===== src/rtl/ddr_sched_pkg.sv =====
// Shared state, command encodings and sizing helper for the DFI command scheduler.
package ddr_sched_pkg;

  typedef enum logic [2:0] {
    ST_INIT,
    ST_IDLE,
    ST_ACT,
    ST_WAIT_RCD,
    ST_COL,
    ST_WAIT_DONE,
    ST_PRE,
    ST_WAIT_RP
  } state_t;

  // {cs_n, ras_n, cas_n, we_n}
  typedef logic [3:0] cmd_t;

  localparam cmd_t CMD_DES = 4'b1111;
  localparam cmd_t CMD_NOP = 4'b0111;
  localparam cmd_t CMD_ACT = 4'b0011;
  localparam cmd_t CMD_RD  = 4'b0101;
  localparam cmd_t CMD_WR  = 4'b0100;
  localparam cmd_t CMD_PRE = 4'b0010;

  // Counter width able to hold max_val, never narrower than one bit.
  function automatic int cnt_w(input int max_val);
    return (max_val < 1) ? 1 : $clog2(max_val + 1);
  endfunction

endpackage


===== src/rtl/dfi_latency_pipe.sv =====
// Turns a one-cycle pulse into a registered LEN-cycle window; the window's first
// cycle is LAT cycles after the first cycle the pulse was registered.
module dfi_latency_pipe
  import ddr_sched_pkg::*;
#(
  parameter int LAT = 4,
  parameter int LEN = 2
) (
  input  logic clk,
  input  logic rst,
  input  logic pulse,
  output logic window
);

  localparam int CW = cnt_w(LEN - 1);

  logic          start;
  logic [CW-1:0] len_cnt;

  generate
    if (LAT == 0) begin : g_nodly
      assign start = pulse;
    end else begin : g_dly
      logic [LAT-1:0] dly;
      always_ff @(posedge clk or posedge rst) begin
        if (rst) dly <= '0;
        else     dly <= (dly << 1) | LAT'(pulse);
      end
      assign start = dly[LAT-1];
    end
  endgenerate

  always_ff @(posedge clk or posedge rst) begin
    if (rst) begin
      window  <= 1'b0;
      len_cnt <= '0;
    end else if (start) begin
      window  <= 1'b1;
      len_cnt <= CW'(LEN - 1);
    end else if (len_cnt != '0) begin
      window  <= 1'b1;
      len_cnt <= len_cnt - CW'(1);
    end else begin
      window  <= 1'b0;
    end
  end

endmodule


===== src/rtl/ddr_cmd_scheduler.sv =====
// Close-page single-access DFI command sequencer: CKE power-up, then ACT -> RD/WR -> PRE
// per request with tRCD/tRAS/tWR/tRP spacing and WL/RL-aligned data enables.
//
//   state        | meaning
//   ST_INIT      | CKE low, deselect, counting T_INIT
//   ST_IDLE      | req_ready high, waiting for a request
//   ST_ACT       | ACT on the bus
//   ST_WAIT_RCD  | NOPs until tRCD met
//   ST_COL       | RD or WR on the bus
//   ST_WAIT_DONE | NOPs until tRAS and data/recovery done
//   ST_PRE       | PRE on the bus
//   ST_WAIT_RP   | NOPs until tRP met
module ddr_cmd_scheduler
  import ddr_sched_pkg::*;
#(
  parameter int BA_W      = 3,
  parameter int ADDR_W    = 14,
  parameter int T_INIT    = 16,
  parameter int T_RCD     = 3,
  parameter int T_RAS     = 8,
  parameter int T_WR      = 4,
  parameter int T_RP      = 3,
  parameter int WL        = 4,
  parameter int RL        = 5,
  parameter int BURST_CYC = 2
) (
  input  logic              clk,
  input  logic              rst,
  input  logic              req_valid,
  output logic              req_ready,
  input  logic              req_wr,
  input  logic [BA_W-1:0]   req_ba,
  input  logic [ADDR_W-1:0] req_row,
  input  logic [ADDR_W-1:0] req_col,
  output logic              dfi_cke,
  output logic              dfi_cs_n,
  output logic              dfi_ras_n,
  output logic              dfi_cas_n,
  output logic              dfi_we_n,
  output logic [BA_W-1:0]   dfi_ba,
  output logic [ADDR_W-1:0] dfi_addr,
  output logic              dfi_odt,
  output logic              dfi_wrdata_en,
  output logic              dfi_rddata_en
);

  localparam int REC_WR   = WL + BURST_CYC + T_WR;
  localparam int WAIT_MAX = (T_RCD > T_RP) ? T_RCD : T_RP;
  localparam int INIT_W   = cnt_w(T_INIT);
  localparam int RAS_W    = cnt_w(T_RAS);
  localparam int REC_W    = cnt_w(REC_WR);
  localparam int WAIT_W   = cnt_w(WAIT_MAX);
  localparam int ODT_W    = cnt_w(WL + BURST_CYC - 1);

  state_t              state, state_nxt;
  logic [INIT_W-1:0]   init_cnt;
  logic [RAS_W-1:0]    tras_cnt, tras_dec;
  logic [REC_W-1:0]    rec_cnt, rec_dec;
  logic [WAIT_W-1:0]   wait_cnt;
  logic [ODT_W-1:0]    odt_cnt;
  logic                lat_wr;
  logic [BA_W-1:0]     lat_ba;
  logic [ADDR_W-1:0]   lat_col;
  logic                accept, wr_fire, rd_fire;
  cmd_t                cmd_nxt;
  logic [BA_W-1:0]     ba_nxt;
  logic [ADDR_W-1:0]   addr_nxt;

  assign accept   = (state == ST_IDLE) && req_valid;
  assign tras_dec = (tras_cnt == '0) ? '0 : tras_cnt - RAS_W'(1);
  assign rec_dec  = (rec_cnt == '0) ? '0 : rec_cnt - REC_W'(1);
  assign wr_fire  = (state_nxt == ST_COL) && lat_wr;
  assign rd_fire  = (state_nxt == ST_COL) && !lat_wr;

  // wait_cnt holds the remaining tRCD/tRP distance; the cycle where it would reach 0 starts the next phase.
  always_comb begin
    state_nxt = state;
    case (state)
      ST_INIT:                  if (init_cnt == '0) state_nxt = ST_IDLE;
      ST_IDLE:                  if (req_valid) state_nxt = ST_ACT;
      ST_ACT, ST_WAIT_RCD:      state_nxt = (wait_cnt == WAIT_W'(1)) ? ST_COL : ST_WAIT_RCD;
      ST_COL, ST_WAIT_DONE:     state_nxt = (tras_dec == '0 && rec_dec == '0) ? ST_PRE : ST_WAIT_DONE;
      ST_PRE, ST_WAIT_RP:       state_nxt = (wait_cnt == WAIT_W'(1)) ? ST_IDLE : ST_WAIT_RP;
      default:                  state_nxt = ST_INIT;
    endcase
  end

  always_comb begin
    cmd_nxt  = CMD_NOP;
    ba_nxt   = dfi_ba;
    addr_nxt = dfi_addr;
    case (state_nxt)
      ST_INIT: cmd_nxt = CMD_DES;
      ST_ACT: begin
        cmd_nxt  = CMD_ACT;
        ba_nxt   = req_ba;
        addr_nxt = req_row;
      end
      ST_COL: begin
        cmd_nxt  = lat_wr ? CMD_WR : CMD_RD;
        ba_nxt   = lat_ba;
        addr_nxt = lat_col;
      end
      ST_PRE: begin
        cmd_nxt  = CMD_PRE;
        ba_nxt   = lat_ba;
        addr_nxt = '0;
      end
      default: cmd_nxt = CMD_NOP;
    endcase
  end

  always_ff @(posedge clk or posedge rst) begin
    if (rst) begin
      state     <= ST_INIT;
      init_cnt  <= INIT_W'(T_INIT);
      tras_cnt  <= '0;
      rec_cnt   <= '0;
      wait_cnt  <= '0;
      odt_cnt   <= '0;
      lat_wr    <= 1'b0;
      lat_ba    <= '0;
      lat_col   <= '0;
      req_ready <= 1'b0;
      dfi_cke   <= 1'b0;
      {dfi_cs_n, dfi_ras_n, dfi_cas_n, dfi_we_n} <= CMD_DES;
      dfi_ba    <= '0;
      dfi_addr  <= '0;
      dfi_odt   <= 1'b0;
    end else begin
      state <= state_nxt;
      if (state == ST_INIT && init_cnt != '0) init_cnt <= init_cnt - INIT_W'(1);

      tras_cnt <= accept ? RAS_W'(T_RAS) : tras_dec;
      if (state_nxt == ST_COL) rec_cnt <= lat_wr ? REC_W'(REC_WR) : REC_W'(BURST_CYC);
      else                     rec_cnt <= rec_dec;

      if (accept)                   wait_cnt <= WAIT_W'(T_RCD);
      else if (state_nxt == ST_PRE) wait_cnt <= WAIT_W'(T_RP);
      else if (wait_cnt != '0)      wait_cnt <= wait_cnt - WAIT_W'(1);

      if (accept) begin
        lat_wr  <= req_wr;
        lat_ba  <= req_ba;
        lat_col <= req_col;
      end

      req_ready <= (state_nxt == ST_IDLE);
      dfi_cke   <= (state_nxt != ST_INIT);
      {dfi_cs_n, dfi_ras_n, dfi_cas_n, dfi_we_n} <= cmd_nxt;
      dfi_ba    <= ba_nxt;
      dfi_addr  <= addr_nxt;

      // ODT spans the WR cycle through the last write-data cycle.
      if (wr_fire) begin
        dfi_odt <= 1'b1;
        odt_cnt <= ODT_W'(WL + BURST_CYC - 1);
      end else if (odt_cnt != '0) begin
        dfi_odt <= 1'b1;
        odt_cnt <= odt_cnt - ODT_W'(1);
      end else begin
        dfi_odt <= 1'b0;
      end
    end
  end

  dfi_latency_pipe #(.LAT(WL), .LEN(BURST_CYC)) u_wr_pipe (
    .clk    (clk),
    .rst    (rst),
    .pulse  (wr_fire),
    .window (dfi_wrdata_en)
  );

  dfi_latency_pipe #(.LAT(RL), .LEN(BURST_CYC)) u_rd_pipe (
    .clk    (clk),
    .rst    (rst),
    .pulse  (rd_fire),
    .window (dfi_rddata_en)
  );

endmodule


===== config.mk =====
export PLATFORM = asap7
export DESIGN_NAME = ddr_cmd_scheduler
export DESIGN_NICKNAME = d
export VERILOG_FILES = /design/src/rtl/ddr_sched_pkg.sv /design/src/rtl/dfi_latency_pipe.sv /design/src/rtl/ddr_cmd_scheduler.sv
export SDC_FILE = /design/constraint.sdc
export NUM_CORES = 1
export LEC_CHECK = 0
export ABC_AREA = 1
export BUFFER_PORTS_ARGS = -buffer_cell BUFx2_ASAP7_75t_R
export CORE_MARGIN = 2
export CORE_UTILIZATION = 61
export CORNER = BC
export CTS_CLUSTER_DIAMETER = 30
export DETAILED_ROUTE_END_ITERATION = 6
export GPL_ROUTABILITY_DRIVEN = 0
export PLACE_DENSITY = 0.9
export SYNTH_ARGS = -nofsm -noshare
export SYNTH_HDL_FRONTEND = slang
export SYNTH_HIERARCHICAL = 1
export SYNTH_MINIMUM_KEEP_SIZE = 0
export SYNTH_SLANG_ARGS = --single-unit

===== constraint.sdc =====
# times in ps, capacitances in fF
create_clock -name clk -period 340 [get_ports clk]
set_clock_uncertainty 15 [all_clocks]
set_input_delay 17 -clock clk [delete_from_list [all_inputs] [get_ports clk]]
set_output_delay 17 -clock clk [all_outputs]
set_load 1 [all_outputs]

==> After elaboration in Yosys (flattened, before gate mapping) <==
Cells that the tools add are included.
W data, S select, Z words.
{ "classes": {"eq_ne": 12, "bitwise": 2, "reduce_logical": 25, "addsub": 7, "muxes": 30} }
{ "op_table": {"columns": ["cell", "count"], "rows": [
  ["$pmux W14 S3", 1],
  ["$mux W4", 5],
  ["$eq A3 B3 Y1 const B", 6],
  ["$mux W3", 6],
  ["$logic_not A4 Y1", 4],
  ["$pmux W4 S4", 1],
  ["$pmux W3 S5", 1],
  ["$reduce_bool A3 Y1", 4],
  ["$mux W1", 11],
  ["$eq A3 B2 Y1 const B", 3],
  ["$mux W2", 4],
  ["$reduce_or A2 Y1", 4],
  ["$sub A4 B1 Y4 const B", 2],
  ["$eq A3 B1 Y1 const B", 2],
  ["$logic_not A3 Y1", 2],
  ["$pmux W3 S2", 1],
  ["$reduce_bool A2 Y1", 3],
  ["$logic_and A1 B1 Y1", 5],
  ["$logic_not A5 Y1", 1],
  ["$or A5 B1 Y5", 1],
  ["$reduce_bool A5 Y1", 1],
  ["$sub A5 B1 Y5 const B", 1],
  ["$or A4 B1 Y4", 1],
  ["$sub A3 B1 Y3 const B", 1],
  ["4 further kinds", 5]
]} }
{ "word_totals": {"register_bits": 76, "inputBits": 35, "output_inout_bits": 26} }

==> Longest topological paths before layout <==
Gate-level depths: netlist of run 1.
{ "depth": {"depth_word": 9, "mapped_depth": 8, "ltp_nobuf": 7} }

==> Cells and area by module <==
The synthesis of run 1 kept the hierarchy.
{ "by_module_without_submodules": {"columns": ["module", "n_inst", "seq_area_each_um2", "area_each_um2", "cells_per_inst"], "rows": [
  ["ddr_cmd_scheduler", 1, 23.882, 44.104, 302],
  ["dfi_latency_pipe (u_rd_pipe)", 1, 2.654, 3.251, 16],
  ["dfi_latency_pipe (u_wr_pipe)", 1, 2.274, 2.814, 14]
]} }

==> Worst setup path before layout of run 1 <==
OpenSTA, ideal clock, no wires.
{ "synth_path": {"kind": "register to register", "from": "register state[2]", "to": "register req_ready", "path_slack_ps": 117.6, "arrival_time_ps": 192.5, "required_time_ps": 310.1, "stages_incl_launch_ff": 7, "synth_period_minus_slack_ps": 222.4, "setup_time_ps": 14.9, "cell_sequence": "DFFASRHQNx1 -> NAND2x2 -> OR2x2 -> AOI21x1 -> AOI21x1 -> BUFx12f -> AND4x2"} }
{ "synth_between": {"elab_chain_len": 4, "elab_cells_between_ends": 15, "cone_classes": "eq/ne (8); mux (3); reduce/logical (4)"} }
{ "synth_lines": {"columns": ["element", "line", "source"], "rows": [
  ["start, declared", "ddr_cmd_scheduler.sv:55", "state_t state, state_nxt;"],
  ["start signal, assigned", "ddr_cmd_scheduler.sv:131", "state <= state_nxt;"],
  ["$eq A3 B3 Y1 or $eq A3 B2 Y1 (tied branches)", "ddr_cmd_scheduler.sv:78", "case (state)"],
  ["$reduce_or A2 Y1", "ddr_cmd_scheduler.sv:78", null],
  ["$pmux W3 S5 *", "ddr_cmd_scheduler.sv:78", null],
  ["named net state_nxt[0]", "ddr_cmd_scheduler.sv:55", null],
  ["$eq A3 B1 Y1 *", "ddr_cmd_scheduler.sv:148", "req_ready <= (state_nxt == ST_IDLE);"],
  ["end signal, assigned", "ddr_cmd_scheduler.sv:148", null],
  ["end, declared", "ddr_cmd_scheduler.sv:30", "output logic req_ready,"]
]} }
Mark *: on every way through the listed nets, which the timed path passes. The rest lies on a longest branch.
A chain may end at the register's enable or synchronous reset.

==> Worst setup path in the final report of run 1 <==
{ "layout_path": {"from": "register state[2]", "to": "register dfi_ba[0]"} }
{ "layout_between": {"elab_chain_len": 6, "elab_cells_between_ends": 20, "cone_classes": "eq/ne (10); mux (4); reduce/logical (6)"} }
{ "layout_lines": {"columns": ["element", "line", "source"], "rows": [
  ["$eq A3 B3 Y1 or $eq A3 B2 Y1 (tied branches)", "ddr_cmd_scheduler.sv:78", null],
  ["$reduce_or A2 Y1", "ddr_cmd_scheduler.sv:78", null],
  ["$pmux W3 S5 *", "ddr_cmd_scheduler.sv:78", null],
  ["$eq A3 B3 Y1", "ddr_cmd_scheduler.sv:92", "case (state_nxt)"],
  ["$reduce_or A2 Y1 (no line)", null, null],
  ["$pmux W3 S2 *", "ddr_cmd_scheduler.sv:92", null],
  ["named net ba_nxt[0]", "ddr_cmd_scheduler.sv:66", "logic [BA_W-1:0] ba_nxt;"],
  ["end signal, assigned", "ddr_cmd_scheduler.sv:151", "dfi_ba <= ba_nxt;"],
  ["end, declared", "ddr_cmd_scheduler.sv:40", "output logic [BA_W-1:0] dfi_ba,"]
]} }
Marked as above.

==> results of run 1 <==
## synthesized netlist by cell type
library cell	number	share of area, %
OR2x2_ASAP7_75t_R	2	0.35
NOR2x1_ASAP7_75t_R	12	2.1
OA21x2_ASAP7_75t_R	5	1.0
BUFx2_ASAP7_75t_R	10	1.5
BUFx12f_ASAP7_75t_R	1	0.52
OAI21x1_ASAP7_75t_R	18	4.2
INVx2_ASAP7_75t_R	14	1.6
NAND2x2_ASAP7_75t_R	3	0.87
AND3x1_ASAP7_75t_R	19	3.3
INVx1_ASAP7_75t_R	63	5.5
AO21x1_ASAP7_75t_R	28	4.9
DFFASRHQNx1_ASAP7_75t_R	76	57
TIEHIx1_ASAP7_75t_R	3	0.26
OR3x1_ASAP7_75t_R	2	0.35
AND2x2_ASAP7_75t_R	21	3.7
AND4x2_ASAP7_75t_R	1	0.23
NAND2x1_ASAP7_75t_R	14	2.4
XNOR2x2_ASAP7_75t_R	1	0.32
XOR2x2_ASAP7_75t_R	4	1.3
NOR3x1_ASAP7_75t_R	1	0.32
AOI21x1_ASAP7_75t_R	34	7.9
## cell families after synthesis
family / after synthesis / synth area share [%]
buf+inv: 88 / 9.10
compound gates: 85 / 18.0
flops: 76 / 57.4
simple gates: 75 / 13.6
xor+xnor: 5 / 1.60
other cells: 3 / 0.262
## worst max-delay path, cell delays in order, from the launching register on
cell	delay, ps
DFFASRHQNx1_ASAP7_75t_R	64
NAND2x2_ASAP7_75t_R	24
NOR2x1_ASAP7_75t_R	10
BUFx3_ASAP7_75t_R	24
NAND2x1_ASAP7_75t_R	58
INVx2_ASAP7_75t_R	28
NOR2x1_ASAP7_75t_R	12
AO21x1_ASAP7_75t_R	16
AO21x1_ASAP7_75t_R	14
## stage by stage
stage | hold slack [ps] | instance area, um2 | cells | util [%]
after global placement | 13.6 | 59.1 | 523 | 76.3
after floorplan | -7.83 | 53.4 | 405 | -
final | 2.42 | 68.9 | 654 | 88.9
after global routing | 0.262 | 68.9 | 654 | 88.9
after detailed placement | 14.8 | 59.1 | 523 | 76.3
after CTS | -26.4 | 68.5 | 648 | 88.4
## worst paths after layout
kind	endpoint	start	slack (ps)	cells after the start
max	dfi_ba[0]	state[2]	54	8
min	u_rd_pipe/window	rst	2	6
max reg2reg	dfi_ba[0]	state[2]	54	8
min reg2reg	u_rd_pipe/g_dly.dly[4]	u_rd_pipe/g_dly.dly[3]	15	1
max in group asynchronous	dfi_addr[13]	rst	206	7
min in group clk	lat_ba[2]	req_ba[2]	3	5
## final cells by class
type                            count  area (um2)  area share (%)
Clock buffer                       10       0.831            1.21
Clock inverter                      6       0.554           0.804
Inverter                           77        3.59            5.21
Multi-Input combinational cell    165        16.7            24.2
Sequential cell                    76        28.8            41.8
Tap cell                           64        1.87            2.71
Tie cell                           76        3.32            4.83
Timing Repair Buffer              180        13.3            19.2
## metal layers
metal / track usage, % / routed length, um
M7: 0 / 0
M6: 0 / 0
M5: 2.52 / 38
M4: 3.32 / 168
M3: 19.4 / 636
M2: 18.1 / 361
## flip-flops by register name, summed over array words and instances (netlist names), 2 cells and up
name                 flops
u_wr_pipe/g_dly.dly      4
dfi_addr                14
lat_col                 14
wait_cnt                 2
lat_ba                   3
init_cnt                 5
odt_cnt                  3
u_rd_pipe/g_dly.dly      5
dfi_ba                   3
state                    3
tras_cnt                 4
rec_cnt                  4
## where the power goes
part | internal [W] | switching [W] | leakage [nW]
Combinational | 0.000428 | 0.000480 | 21.5
Sequential | 0.000477 | 0.0000783 | 8.51
Clock | 0.0000623 | 0.000131 | 0.968
==> reports/results.ini, run 1 <==
[sta]
rsz0062_at_grt = false
setup_violations = 0
hold_viol = 0
fmax_mhz = 3500
setup_tns_ps = 0
fin_ws_ps = 54.3
fin_crit_sh_pct = 84.0
slew_headroom_pct = 54.0
layout_min_cycle_time_ps = 286
max_slew.worst_pin.slew_ps = 147
final_number_of_max_transition_violations = 0

[logic_synthesis]
synth-seq-area-share_pct = 57.4
netlist_area_um2 = 50.2
netlist_instances = 332
synth-seq-cells = 76
ys_warn_count = 34
synth.avg_cell_area_um2 = 0.151
yosys.cell_types.count = 21

[global_route]
groute.usage.overall_pct = 8.94
wire_length_of_the_first_global_routing_pass_um = 1930
first_global_vias = 3820
grt_start_max_net_pins = 38
grt.overflow.total = 0

[die]
effective_utilization_at_floorplan_pct = 64.8
fp-row-count = 32
design.die.area_um2 = 171
placeableCoreArea_um2 = 77.4
io_pins = 61
fp.dieW_um = 13.1
dieHeight_um = 13.1

[run_status]
result_of_the_run = finished, final reports clean

[cts]
numClockSinks = 76
cts_inserted_buffers = 9
cts_tree = done
h-tree-depth = 3
ctsLongestPathBuffers = 2
clk_pin_slew_worst_paths_ps = 32
clock_latency_ps = 49
post_cts_resized = 0
cts_hold_buf = 109
cts.repair_timing.setup_buffer_count = 0
ctsRootBufferMaster = BUFx2_ASAP7_75t_R

[job]
timing.max_cap.violations = 0

[drt]
drt-initial-drc-count = 136
via_per_inst = 6.01
dr.pass1.iters = 4
vias = 3928
detail-route-antenna-nets = 0
detail_route.wirelength_um = 1200
route.detailed.drc = 0
wl_per_cell_um = 1.84

[power_and_ir_drop]
p_leak_nw = 31.0
ir_drop_mv = 8.48
design_power_total_w = 0.00166
power_per_cell_area_nw_per_um2 = 24000

[worst_hold_path]
hold_path_class = in -> async

[critical_path]
endpoint_kind = register
worstPathArrival_ps = 304
worst-endpoint-required_ps = 358
timing.setup.critical_path_class = reg -> reg
startpoint_type = register
crit_fanout = 19

[final_layout]
post_route_cells_drive_above_1_share_pct = 42.0
synthesis_to_layout_area_growth_pct = 37.3
fill_cells = 276
layout.cells.most_common = BUFx2_ASAP7_75t_R
most_frequent_cells_in_the_layout = BUFx2_ASAP7_75t_R, DFFASRHQNx1_ASAP7_75t_R, TIEHIx1_ASAP7_75t_R
diodes_inserted = 0
nNetsFinal = 620

[placed_design]
dp_hpwl_um = 683
dpl_worst_slack_ps = 73.8
number_of_port_buffers = 60

(Power assumes the default switching activity.)
==> run 2, diff against run 1 <==
CORE_UTILIZATION = 57   (was 61)
PLACE_DENSITY = 0.85   (was 0.9)
clock period = 270 ps   (was 340 ps; I/O delays follow)
==> run 2 against run 1 <==
Net effect:
- die area rose by 4.8%
- fmax is 16% higher
- utilization is 7.3 points lower
- clock power up 25%
==> reports/results.ini, run 2 (same netlist as run 1, synthesis figures left out) <==
[die]
fp-row-count = 34
fp.dieW_um = 13.4
effective_utilization_at_floorplan_pct = 58.8
dieHeight_um = 13.4
design.die.area_um2 = 179
io_pins = 61
placeableCoreArea_um2 = 85.3

[sta]
max_slew.worst_pin.slew_ps = 140
slew_headroom_pct = 56.3
setup_violations = 0
hold_viol = 0
fin_crit_sh_pct = 91.4
rsz0062_at_grt = false
final_number_of_max_transition_violations = 0
layout_min_cycle_time_ps = 247
fmax_mhz = 4050
setup_tns_ps = 0

[power_and_ir_drop]
share_seq_of_total_power_pct = 33.4
p_int_w = 0.00124
combinationalPowerShare_pct = 55.1
power_switching_share_pct = 40.7
net-switching-power_w = 0.000849
power.clock.fraction_pct = 11.6
p_leak_nw = 31.5
design_power_total_w = 0.00209
ir_drop_mv = 9.01
power_per_cell_area_nw_per_um2 = 30000

[run_status]
result_of_the_run = finished, final reports clean

[cts]
h-tree-depth = 3
clock_latency_ps = 48
clk_pin_slew_worst_paths_ps = 29
numClockSinks = 76
cts_tree = done
ctsRootBufferMaster = BUFx2_ASAP7_75t_R
cts_inserted_buffers = 9
post_cts_resized = 0
ctsLongestPathBuffers = 2
cts.repair_timing.setup_buffer_count = 0
cts_hold_buf = 112

[global_route]
grt_start_max_net_pins = 41
wire_length_of_the_first_global_routing_pass_um = 1890
grtUsagem2_pct = 14.9
m4_usage_pct = 2.69
first_global_vias = 3876
globalRoute.busiestLayer = M3
grt.overflow.total = 0
groute.usage.overall_pct = 8.18
groute.layer.m3.usage_pct = 18.8

[critical_path]
worst-endpoint-required_ps = 290
crit_fanout = 9
reg2reg_slack_ps = 23
critical_path.slowest_cell = DFFASRHQNx1_ASAP7_75t_R
cpPeakStageDelay_ps = 46
crit_chain = INVx1 > NOR2x1 > AO21x1 > OAI21x1 > BUFx6f > OAI21x1 > BUFx2 > AOI21x1 > BUFx2
worstPathArrival_ps = 266
startpoint_type = register
endpoint_kind = register
timing.setup.critical_path_class = reg -> reg

[final_layout]
most_frequent_cells_in_the_layout = BUFx2_ASAP7_75t_R, DFFASRHQNx1_ASAP7_75t_R, TIEHIx1_ASAP7_75t_R
finalInstanceArea_um2 = 69.6
layout.cells.non_filler = 665
largest_regs = dfi_addr (14), lat_col (14)
nNetsFinal = 627
layout.cells.most_common = BUFx2_ASAP7_75t_R
synthesis_to_layout_area_growth_pct = 38.7
post_route_cells_drive_above_1_share_pct = 42.7
diodes_inserted = 0

[drt]
vias = 3986
drt-initial-drc-count = 94
detail-route-antenna-nets = 0
route.detailed.drc = 0
via_per_inst = 5.99
dr.pass1.iters = 4
detail_route.wirelength_um = 1190
wl_per_cell_um = 1.79

[placed_design]
dp_hpwl_um = 696
number_of_port_buffers = 60
placed_area_um2 = 59.6
placed_cells_incl_taps = 530

[job]
timing.max_cap.violations = 0

[worst_hold_path]
hold_path_class = in -> async

-- run 2: changes by cell type in the layout (fill, tap and decap cells not counted), sizes merged --
| cell | previous run | this run |
|---|---|---|
| INV | 83 | 80 |
| BUF | 190 | 200 |
-- run 2: routing by layer --
layer  routed length (um)  vias up
M7                      0        -
M6                      0        0
M5                     54        0
M4                    139       63
M3                    666      346
M2                    328     2116
M1                      -     1461
-- run 2: power by group through the flow --
stage | Combinational, W | Sequential [W] | Clock, W
2_1_floorplan | 0.000800 | 0.000693 | 0
3_3_place_gp | 0.000931 | 0.000702 | 0
3_5_place_dp | 0.000952 | 0.000702 | 0
4_1_cts | 0.00112 | 0.000692 | 0.000239
5_1_grt | 0.00120 | 0.000703 | 0.000255
6_report | 0.00115 | 0.000696 | 0.000242
-- run 2: path summary, 6_finish.rpt --
| kind | startpoint | end | cells past startpoint |
|---|---|---|---|
| min | rst | u_rd_pipe/g_dly.dly[0] | 6 |
| min reg2reg | u_wr_pipe/g_dly.dly[2] | u_wr_pipe/g_dly.dly[3] | 1 |
| max reg2reg | wait_cnt[1] | dfi_addr[11] | 9 |
| max | wait_cnt[1] | dfi_addr[11] | 9 |
| max in group asynchronous | rst | dfi_addr[3] | 7 |
| min in group clk | req_col[5] | lat_col[5] | 6 |
-- run 2: final cells by class --
type,count,area [um2]
fill,313,15.7
inverter,77,3.59
sequential,76,28.8
timing repair buffer,187,13.9
clock inverter,3,0.248
clock buffer,13,1.11
multi-input combinational,165,16.7
tie,76,3.32
tap,68,1.98
-- run 2: metrics by stage --
step	setup WS, ps	hold slack, ps	utilization [%]
after floorplan	47.6	-11.3	-
after global placement	55.0	9.86	69.9
after detailed placement	51.1	11.3	69.9
after CTS	29.8	-28.5	81.0
after global routing	17.1	0.203	81.6
final	23.3	2.08	81.6
-- run 2: worst max-delay path: cells and delay by family, from the launching register on --
kind | cells | cell delay [ps]
compound gates | 4 | 84
buf+inv | 4 | 73
flops | 1 | 46
simple gates | 1 | 14
==> run 3, diff against run 2 <==
CORE_UTILIZATION = 24   (was 57)
PLACE_DENSITY = 0.46   (was 0.85)
==> run 3 against run 2 <==
Net effect:
- sequential power about the same
- utilization decreased by 46 points
- global-route usage decreased by 4.2 points
- critical path type unchanged
==> reports/results.ini, run 3 (same netlist as run 1, synthesis figures left out) <==
[final_layout]
nNetsFinal = 628
layout.cells.most_common = BUFx2_ASAP7_75t_R
largest_regs = dfi_addr (14), lat_col (14)
fill_cells = 1035
diodes_inserted = 0
finalInstanceArea_um2 = 71.4
synthesis_to_layout_area_growth_pct = 42.3
layout.cells.non_filler = 702
most_frequent_cells_in_the_layout = BUFx2_ASAP7_75t_R, DFFASRHQNx1_ASAP7_75t_R, TIEHIx1_ASAP7_75t_R
final_core_util_pct = 35.4
post_route_cells_drive_above_1_share_pct = 42.8

[cts]
cts_inserted_buffers = 9
cts_tree = done
cts.repair_timing.setup_buffer_count = 0
numClockSinks = 76
h-tree-depth = 3
ctsRootBufferMaster = BUFx4_ASAP7_75t_R
clock_latency_ps = 47
cts_hold_buf = 117
ctsLongestPathBuffers = 2
post_cts_resized = 0
clk_pin_slew_worst_paths_ps = 17

[critical_path]
cpPeakStageDelay_ps = 59
worstPathArrival_ps = 274
endpoint_kind = register
timing.rr.end = dfi_addr[8]
rr_startpoint = state[2]
reg2reg_slack_ps = 16
timing.setup.critical_path_class = reg -> reg
reg2reg_depth = 9
path_common_cell = AOI21x1_ASAP7_75t_R
setup.worst_path.end = dfi_addr[8]
timing.critical_path.from = state[2]
worst-endpoint-required_ps = 289
critical_path.slowest_cell = DFFASRHQNx1_ASAP7_75t_R
crit_fanout = 8
startpoint_type = register
crit_chain = NAND2x2 > OR2x2 > AOI21x1 > AOI21x1 > BUFx3 > OAI21x1 > BUFx2 > AOI21x1 > BUFx2

[drt]
wl_per_cell_um = 1.54
drt-initial-drc-count = 58
via_per_inst = 5.28
detail-route-antenna-nets = 0
route.detailed.drc = 0
vias = 3706
detail_route.wirelength_um = 1080
dr.pass1.iters = 2

[global_route]
grt_start_max_net_pins = 41
first_global_vias = 3621
groute.usage.overall_pct = 3.96
grt.overflow.total = 0
wire_length_of_the_first_global_routing_pass_um = 1750

[placed_design]
placed_area_um2 = 60.7
placed_cells_incl_taps = 567
number_of_port_buffers = 60
dp_hpwl_um = 756

[die]
io_pins = 61
design.die.area_um2 = 341
fp.dieW_um = 18.5
fp-row-count = 52
effective_utilization_at_floorplan_pct = 24.9
placeableCoreArea_um2 = 202
dieHeight_um = 18.5

[sta]
hold_viol = 0
final.hold.worst_slack_ps = 6.29
max_slew.worst_pin.slew_ps = 136
setup_tns_ps = 0
setup_violations = 0
fin_crit_sh_pct = 94.2
slew_headroom_pct = 57.4
rsz0062_at_grt = false
final_number_of_max_transition_violations = 0
fmax_mhz = 3930
layout_min_cycle_time_ps = 254

[worst_hold_path]
hold_path_class = in -> reg

[job]
timing.max_cap.violations = 0

[power_and_ir_drop]
power_per_cell_area_nw_per_um2 = 30100
p_leak_nw = 32.2
ir_drop_mv = 5.75

[run_status]
result_of_the_run = finished, final reports clean

==> run 3: cell count changes in the layout (fill, tap and decap cells not counted) <==
cell	before	now
BUFx2_ASAP7_75t_R	191	179
BUFx4_ASAP7_75t_R	0	9
BUFx8_ASAP7_75t_R	0	4
BUFx3_ASAP7_75t_R	6	7
INVx3_ASAP7_75t_R	2	1
INVx4_ASAP7_75t_R	0	1
INVx5_ASAP7_75t_R	1	0
==> run 3: per-layer routing <==
| metal | wire length, um | share of wire (%) | global-route usage, % |
|---|---|---|---|
| M4 | 92 | 8.5 | 2.08 |
| M2 | 423 | 39 | 8.12 |
| M5 | 35 | 3.2 | 1.28 |
| M6 | 0 | 0 | 0 |
| M7 | 0 | 0 | 0 |
| M3 | 531 | 49 | 7.93 |
==> run 3: how the worst min path moves through the flow <==
stage                     from                      to  slack [ps]  cells past startpoint
finish               req_valid              lat_col[1]           6                      4
global route         req_valid              lat_col[1]           5                      4
CTS                  req_ba[1]               lat_ba[1]        -0.2                      5
detailed placement  req_row[3]             dfi_addr[3]          11                      3
global placement    req_row[7]             dfi_addr[7]          11                      3
floorplan                  rst  u_wr_pipe/g_dly.dly[0]         -11                      1
==> run 3: critical path: cells and delay by family, from the launching register on <==
family | cells | cell delay, ps
AO/OA/AOI/OAI | 4 | 64
buffers and inverters | 3 | 56
AND/OR/NAND/NOR | 2 | 43
flip-flops | 1 | 59
==> run 3: per-stage QoR <==
| stage | setup slack (ps) | total power, W |
|---|---|---|
| finish | 15.7 | 0.00215 |
| global route | 6.51 | 0.00224 |
| CTS | 16.9 | 0.00216 |
| detailed placement | 44.7 | 0.00167 |
| global placement | 46.8 | 0.00167 |
| floorplan | 47.6 | 0.00149 |
==> run 3: cell type report <==
cell class                      count  area, um2  share of cell area [%]
Clock inverter                      2      0.160                   0.225
Multi-Input combinational cell    165       16.7                    23.3
Timing Repair Buffer              188       14.0                    19.5
Inverter                           77       3.59                    5.02
Sequential cell                    76       28.8                    40.4
Clock buffer                       14       1.85                    2.59
Tie cell                           76       3.32                    4.66
Tap cell                          104       3.03                    4.25
==> run 3: where the power goes <==
part / total [W] / leakage [nW] / internal (W) / switching, W
clock network: 0.000324 / 1.64 / 0.000175 / 0.000150
registers: 0.000694 / 8.51 / 0.000602 / 0.0000915
logic: 0.00113 / 22.1 / 0.000549 / 0.000579
